--- config.mk ---
export PLATFORM = ihp-sg13g2
export DESIGN_NAME = mem_write_mapper
export DESIGN_NICKNAME = d
export VERILOG_FILES = /design/src/rtl/mem_write_mapper.sv
export SDC_FILE = /design/constraint.sdc
export NUM_CORES = 1
export LEC_CHECK = 0
export BUFFER_PORTS_ARGS = -buffer_cell sg13g2_buf_4
export CAP_MARGIN = 10
export CORE_ASPECT_RATIO = 1.1
export CORE_MARGIN = 24
export CORE_UTILIZATION = 45
export CTS_CLUSTER_DIAMETER = 150
export DETAILED_ROUTE_END_ITERATION = 10
export GPL_ROUTABILITY_DRIVEN = 0
export PLACE_DENSITY = 0.81
export SLEW_MARGIN = 15
export SYNTH_ARGS = -nofsm -noshare
export SYNTH_HDL_FRONTEND = slang
export SYNTH_SLANG_ARGS = --single-unit
--- constraint.sdc ---
create_clock -name clk -period 1.2 [get_ports clk]
set_input_delay 0.24 -clock clk [delete_from_list [all_inputs] [get_ports clk]]
set_output_delay 0.24 -clock clk [all_outputs]
set_load 0.02 [all_outputs]
--- src/rtl/mem_write_mapper.sv ---
// mem_write_mapper: CPU write path of the memory map.
// Accepts one write at a time, decodes the 16-bit virtual address and sequences
// the SRAM strobe, the graphic display port or the keyboard acknowledge.
// ROM and unmapped addresses are rejected as faults.
// Optional macro WRITE_FAULT_LATCH_EN: latch the last faulting address and a
// sticky fault flag (cleared by fault_clr, set wins over clear).
// wr_done, wr_fault and gfx_wr_en follow gfx_ready within the same cycle while
// waiting on the display port, so they are decoded from the state register.
module mem_write_mapper #(
    parameter int unsigned WE_CYCLES   = 2,
    parameter int unsigned GFX_TIMEOUT = 16
) (
    input  logic        clk,
    input  logic        rst_n,
    input  logic        wr_req,
    input  logic [15:0] wr_addr,
    input  logic [15:0] wr_data,
    output logic        wr_ready,
    output logic        wr_done,
    output logic        wr_fault,
    output logic [15:0] ram_addr,
    output logic [15:0] ram_dout,
    output logic        ram_oe,
    output logic        ram_ce_n,
    output logic        ram_we_n,
    output logic [13:0] gfx_addr,
    output logic [15:0] gfx_data,
    output logic        gfx_wr_en,
    input  logic        gfx_ready,
    output logic        kbd_ack,
    output logic [15:0] fault_addr,
    output logic        fault_flag,
    input  logic        fault_clr
);

    localparam int unsigned CNT_W   = 8;
    localparam int unsigned ADDR_W  = 16;
    localparam int unsigned GADDR_W = 14;

    typedef enum logic [2:0] {
        S_IDLE,
        S_SETUP,
        S_STROBE,
        S_HOLD,
        S_GFX,
        S_KBD,
        S_FAULT
    } state_t;

    state_t             state;
    state_t             state_nxt;
    state_t             dec_state;
    logic [CNT_W-1:0]   cnt;
    logic [CNT_W-1:0]   cnt_nxt;
    logic               accept;
    logic [ADDR_W-1:0]  gfx_off;

    assign gfx_off = wr_addr - 16'hF000;

    // Address decode in priority order: RAM, ROM, graphic window, keyboard, rest faults
    always_comb begin
        dec_state = S_FAULT;
        if (!wr_addr[15]) begin
            dec_state = S_SETUP;
        end else if (wr_addr[15:8] == 8'hFF) begin
            dec_state = S_FAULT;
        end else if (wr_addr[15:8] >= 8'hF0 && wr_addr[15:8] < 8'hFA) begin
            dec_state = S_GFX;
        end else if (wr_addr == 16'hFE00) begin
            dec_state = S_KBD;
        end
    end

    // State and cycle counter register
    always_ff @(posedge clk or negedge rst_n) begin
        if (!rst_n) begin
            state <= S_IDLE;
            cnt   <= '0;
        end else begin
            state <= state_nxt;
            cnt   <= cnt_nxt;
        end
    end

    // Next-state and strobe decode
    always_comb begin
        state_nxt = state;
        cnt_nxt   = cnt;
        accept    = 1'b0;
        wr_ready  = 1'b0;
        wr_done   = 1'b0;
        wr_fault  = 1'b0;
        ram_oe    = 1'b0;
        ram_ce_n  = 1'b1;
        ram_we_n  = 1'b1;
        gfx_wr_en = 1'b0;
        kbd_ack   = 1'b0;
        case (state)
            S_IDLE: begin
                wr_ready = 1'b1;
                if (wr_req) begin
                    accept    = 1'b1;
                    state_nxt = dec_state;
                    cnt_nxt   = '0;
                end
            end
            S_SETUP: begin
                ram_ce_n  = 1'b0;
                ram_oe    = 1'b1;
                state_nxt = S_STROBE;
                cnt_nxt   = '0;
            end
            S_STROBE: begin
                ram_ce_n = 1'b0;
                ram_oe   = 1'b1;
                ram_we_n = 1'b0;
                if (cnt == CNT_W'(WE_CYCLES - 1)) begin
                    state_nxt = S_HOLD;
                end else begin
                    cnt_nxt = cnt + CNT_W'(1);
                end
            end
            S_HOLD: begin
                ram_ce_n  = 1'b0;
                ram_oe    = 1'b1;
                wr_done   = 1'b1;
                state_nxt = S_IDLE;
            end
            S_GFX: begin
                if (gfx_ready) begin
                    gfx_wr_en = 1'b1;
                    wr_done   = 1'b1;
                    state_nxt = S_IDLE;
                end else if (cnt == CNT_W'(GFX_TIMEOUT - 1)) begin
                    wr_done   = 1'b1;
                    wr_fault  = 1'b1;
                    state_nxt = S_IDLE;
                end else begin
                    cnt_nxt = cnt + CNT_W'(1);
                end
            end
            S_KBD: begin
                kbd_ack   = 1'b1;
                wr_done   = 1'b1;
                state_nxt = S_IDLE;
            end
            S_FAULT: begin
                wr_done   = 1'b1;
                wr_fault  = 1'b1;
                state_nxt = S_IDLE;
            end
            default: begin
                state_nxt = S_IDLE;
            end
        endcase
    end

    // Capture target address/data at accept; held stable for the whole access
    always_ff @(posedge clk or negedge rst_n) begin
        if (!rst_n) begin
            ram_addr <= '0;
            ram_dout <= '0;
            gfx_addr <= '0;
            gfx_data <= '0;
        end else if (accept) begin
            if (dec_state == S_SETUP) begin
                ram_addr <= {1'b0, wr_addr[15:1]};
                ram_dout <= wr_data;
            end
            if (dec_state == S_GFX) begin
                gfx_addr <= gfx_off[GADDR_W-1:0];
                gfx_data <= wr_data;
            end
        end
    end

`ifdef WRITE_FAULT_LATCH_EN
    logic [ADDR_W-1:0] acc_addr;

    // Remember the accepted address for fault reporting
    always_ff @(posedge clk or negedge rst_n) begin
        if (!rst_n) begin
            acc_addr <= '0;
        end else if (accept) begin
            acc_addr <= wr_addr;
        end
    end

    // Sticky fault flag and last faulting address; a new fault beats a clear
    always_ff @(posedge clk or negedge rst_n) begin
        if (!rst_n) begin
            fault_addr <= '0;
            fault_flag <= 1'b0;
        end else if (wr_fault) begin
            fault_addr <= acc_addr;
            fault_flag <= 1'b1;
        end else if (fault_clr) begin
            fault_flag <= 1'b0;
        end
    end
`else
    logic unused_fault_clr;

    assign fault_addr       = '0;
    assign fault_flag       = 1'b0;
    assign unused_fault_clr = fault_clr;
`endif

endmodule

Word level (Yosys, flattened, before mapping)
Cells that the tools add are included.
{ "totals": {"register_bits": 72, "inputBits": 37, "output_inout_bits": 87, "word_cells": 65} }
{ "op_classes": {"add_sub_neg": 2, "magnitude_cmp": 2, "n_eq_ne": 18, "muxes": 28, "reduce_logical": 9} }
{ "ops": {"columns": ["op", "n"], "rows": [
  ["8-bit two-way mux", 4],
  ["8-bit one-hot mux with 4 select lines", 1],
  ["16-bit == test (second input constant)", 1],
  ["3-bit two-way mux", 5],
  ["14-bit subtractor (second input constant)", 1],
  ["3-bit == test (second input constant)", 4],
  ["1-bit two-way mux", 12],
  ["3-bit one-hot mux with 4 select lines", 1],
  ["2-bit inequality test (second input constant)", 5],
  ["8-bit by 1-bit adder with 8-bit output (second input constant)", 1],
  ["8-bit by 1-bit == test with 1-bit output (second input constant)", 1],
  ["8-bit by 4-bit == test with 1-bit output (second input constant)", 1],
  ["8-bit == test (second input constant)", 1],
  ["8-bit greater-or-equal comparator (second input constant)", 1],
  ["8-bit < comparator (second input constant)", 1],
  ["3-bit by 1-bit == test with 1-bit output (second input constant)", 2],
  ["3-bit by 2-bit == test with 1-bit output (second input constant)", 2],
  ["2-bit two-way mux", 3],
  ["3-bit OR reduction", 2],
  ["5-bit AND reduction", 1],
  ["1-bit one-hot mux with 2 select lines", 2],
  ["2-bit AND reduction", 2],
  ["4-bit nonzero test", 1],
  ["3-bit logical NOT", 1],
  ["3 further kinds", 3]
]} }

Longest topological paths before layout
{ "depth": {"word_depth": 7, "ltp_mapped": 7, "depth_no_buf": 6} }

Worst setup path after synthesis
Ideal clock, no wire load.
{ "synth_timing": {"path_kind": "reg2out", "from": "register cnt[0]", "to": "output port wr_fault", "arrival_ps": 887, "required_time_ps": 960, "setup_slack_ps": 73, "stages_incl_launch_ff": 6, "path_buffers": 1, "path_cell_list": "dfrbpq_1 and4_1 buf_4 and2_1 a21oi_1 nor3_1"} }
{ "synth_between": {"elab_chain_len": 4} }
{ "synth_rtl": {"columns": ["item", "line_no", "rtl"], "rows": [
  ["start, declared", "53", "logic [CNT_W-1:0] cnt;"],
  ["start signal, assigned", "81", "cnt <= cnt_nxt;"],
  ["8-bit by 4-bit == test with 1-bit output", "134", "end else if (cnt == CNT_W'(GFX_TIMEOUT - 1)) begin"],
  ["1-bit two-way mux", "134", null],
  ["1-bit two-way mux", "130", "if (gfx_ready) begin"],
  ["1-bit one-hot mux with 2 select lines", "98", "case (state)"],
  ["end, declared", "20", "output logic wr_fault,"]
]} }
No other way between the ends.

Final worst setup path
{ "layout_timing": {"from": "register cnt[6]", "to": "output port wr_done"} }
{ "layout_between": {"elab_chain_len": 4} }
{ "layout_rtl": {"columns": ["item", "line_no", "rtl"], "rows": [
  ["8-bit by 4-bit == test with 1-bit output", "134", null],
  ["1-bit two-way mux", "134", null],
  ["1-bit two-way mux", "130", null],
  ["1-bit one-hot mux with 2 select lines", "98", null],
  ["end, declared", "19", "output logic wr_done,"]
]} }
No other way between the ends.

==> metrics.md <==
| Metric | Value |
|---|---|
| Antenna violations before repair | `0` |
| Number of port buffers | `104` |
| Post-route DRC violation count | `0` |
| Number of max-fanout violations in the final report | `1` |
| Post-synthesis to final-layout area growth | `43.5%` |
| Gate Count Post-Synth | `269` |
| Post-DP HPWL | `11.0 mm` |
| Setup Crit Path Kind | `reg -> out` |
| Clk_skew | `2.54 ps` |
| Number of hold-repair buffers added at the cts stage | `0` |
| Max transition margin | `90.1%` |
| Dominant cells by area after synthesis | `dfrbpq_1 60%, mux2_1 17%, buf_1 2.4%, o21ai_1 1.7%, a21oi_1 1.4%` |
| Violations in the final reports | `fanout limit, setup timing` |
| Slew at the pin closest to its max-slew limit | `247 ps` |
| Data required time of the worst path | `960 ps` |
| Sequential share of the synthesized area | `60.3%` |
| Reg2reg start | `cnt[6]` |
| Worst hold margin | `102 ps` |
| Worst setup EP type | `output pin` |
| Number of max-cap violations | `0` |
| Synthesized flop and latch total | `72` |
| Final Instance Count excl. Fillers | `452` |
| Per-cell via count in the routed design | `5.61` |
| Top routing layer in use | `Metal4` |
| Arrival time of the worst setup path | `1150 ps` |
| Final count of hold timing violations | `0` |
| Die outline width | `157 um` |
| Place WS | `-23.6 ps` |
| PwrDens | `1230 nW/um^2` |
| Routed wire length per instance | `30.7 um` |
| Total Nets Final | `483` |
| Overall track demand over capacity in global routing | `7.12%` |
| Deepest level of the CTS H-tree | `4` |
| Synth Area per Inst | `21.7 sq um` |
| Count of boundary I/O pins | `124` |
| Share of the synthesized area in the top cell type | `60.3%` |
| Wire length on Metal2 | `7.77 mm` |
| Crit start category | `flip-flop` |
| Core footprint | `12300 sq um` |
| Most instantiated flip-flop cell in the synthesis netlist | `dfrbpq_1` |
| Routed length on Metal3 | `5.86 mm` |
| Clock Latency Late Sink | `330 ps` |
| Post-CTS clock slew at the launch and capture registers of the worst setup and hold paths | `30 ps` |
| Routed Antenna Nets | `0` |
| Placed insts | `399` |
| Site Rows | `30` |
| Diode count | `0` |
| Result of the run | `finished with violations` |
| Post-layout util | `68.2%` |
| Maximum number of buffers from clock root to sink | `2` |
| Setup repair after global routing missed its margin | `yes` |
| Area of the mapped netlist | `5850 sq um` |
| Largest driver fanout on the critical path | `3` |
| Leakage power | `320 nW` |
| Final critical delay including setup and external delays | `1390 ps` |
| Floorplan die area | `26300 sq um` |
| Cell type with the highest aggregate area in the netlist | `dfrbpq_1` |
| Aggregate routed wire length | `13.9 mm` |
| Final cycle utilization of the critical path | `115%` |
| Number of endpoints failing setup at the final stage | `10` |
| Worst min-delay path startpoint | `wr_data[3]` |
| Warnings, synthesis | `1` |
| Number of search-and-repair iterations in the first detailed-routing pass | `4` |
| Cell with the most instances after synthesis | `dfrbpq_1` |
| Wire length of the first global-routing pass | `20.0 mm` |
| Worst setup path start | `cnt[6]` |
| Fraction of layout cells with a size suffix above 1 | `38.3%` |
| Fin worst setup slack | `-185 ps` |
| Cell types with the highest counts after synthesis | `72 x dfrbpq_1, 56 x mux2_1, 19 x buf_1` |
| CTS sink count | `72` |
| Number of global-route vias before repair | `2662` |
| Vertical die dimension | `168 um` |
| Via count | `2537` |
| Violation count after the first detailed-route iteration | `175` |
| TritonCTS buffer count | `17` |
| Well-Tap Cells | `0` |
| VDD IR max | `11.7 mV` |
| Final global-route overflow total | `0` |
| Root buffer selected by CTS | `buf_4` |
| Number of max-slew violations in the final report | `0` |
| Class of the worst hold path | `in -> reg` |
| Starting utilization of the core area | `47.5%` |
| Number of distinct standard cells referenced by the synthesized netlist | `32` |
| Routed length on Metal4 | `256 um` |
| Largest net degree at the start of global routing | `17` |
| Clock tree from TritonCTS | `built` |
| Fmax | `722 MHz` |
==> placed cells by master (no fill, tap or decap), types with 2 or more instances in the layout <==
cell type | Yosys | layout
a21o_1 | 2 | 2
a21oi_1 | 9 | 7
a21oi_2 | 1 | 3
a22oi_1 | 6 | 6
and2_1 | 9 | 8
and2_2 | 2 | 3
and3_1 | 2 | 2
and4_1 | 4 | 4
buf_1 | 19 | 43
buf_2 | 7 | 11
buf_4 | 5 | 111
buf_8 | 0 | 24
dfrbpq_1 | 72 | 64
dfrbpq_2 | 0 | 8
inv_1 | 13 | 19
inv_4 | 0 | 2
mux2_1 | 56 | 56
nand2_1 | 10 | 9
nand2b_1 | 6 | 6
nand3_1 | 6 | 6
nand4_1 | 3 | 3
nor2_1 | 6 | 5
nor2_2 | 1 | 2
nor3_1 | 4 | 2
nor3_2 | 1 | 3
nor4_1 | 2 | 2
nor4_2 | 2 | 2
o21ai_1 | 11 | 11
or2_1 | 4 | 3
or2_2 | 1 | 2
tielo | 1 | 18
==> worst max-delay path: stages (launching register included) <==
cell and delay, ps:
dfrbpq_2 190, nor4_2 180, and2_2 160, o21ai_1 90
o21ai_1 60, buf_4 130
==> metal layers <==
layer	vias to the layer above	global-route usage [%]
Metal1	1322	-
Metal5	-	0
Metal2	1154	18.4
Metal3	61	10.8
Metal4	0	0
==> per-stage QoR <==
stage               total power (W)  area, sq um  setup TNS [ps]
floorplan                   0.00655         5970               0
global placement            0.00807         7550           -20.5
detailed placement          0.00819         7550           -64.2
CTS                          0.0100         8150            -295
global route                 0.0108         8390           -2030
finish                       0.0103         8390            -675
==> cell families (layout without fill, tap and decap cells) <==
kind of cell,Yosys count,count (layout),synth area share (%)
AND/OR/NAND/NOR,65,65,11.0
AO/OA/AOI/OAI,29,29,4.90
other,1,18,0.124
flip-flops,72,72,60.3
XOR/XNOR,1,1,0.248
buffers and inverters,45,211,6.02
multiplexers,56,56,17.4
==> path summary, 6_finish.rpt <==
| path | to | slack, ps | cells after the start |
|---|---|---|---|
| max | wr_done | -190 | 5 |
| min | ram_dout[3] | 100 | 2 |
| max reg2reg | cnt[3] | -90 | 8 |
| min reg2reg | gfx_addr[13] | 270 | 1 |
| max in group asynchronous | ram_dout[0] | 650 | 3 |
| min in group asynchronous | ram_addr[0] | 240 | 2 |
==> state kept, by name, indices dropped and copies added, names as in the netlist <==
register	flops
cnt	8
gfx_addr	14
gfx_data	16
ram_addr	15
ram_dout	16
state	3
==> cell type report <==
cell class,count,area (sq um)
clock inverter,8,43.5
fill,565,3910
timing repair buffer,172,2200
multi-input combinational,151,2000
sequential,72,3540
inverter,14,88.9
clock buffer,17,392
tie,18,131
==> power by group <==
| group | internal [W] | switching (W) |
|---|---|---|
| registers | 0.00455 | 0.000378 |
| logic | 0.00199 | 0.00171 |
| clock network | 0.00102 | 0.000630 |
| total | 0.00757 | 0.00272 |
==> what timing repair did <==
action / CTS / global route
setup buffers: 10 / 21
setup endpoints to repair: 6 / 71
pin swaps: 7 / 18
resized for setup: 21 / 21
Power figures use the tool's default switching activity.
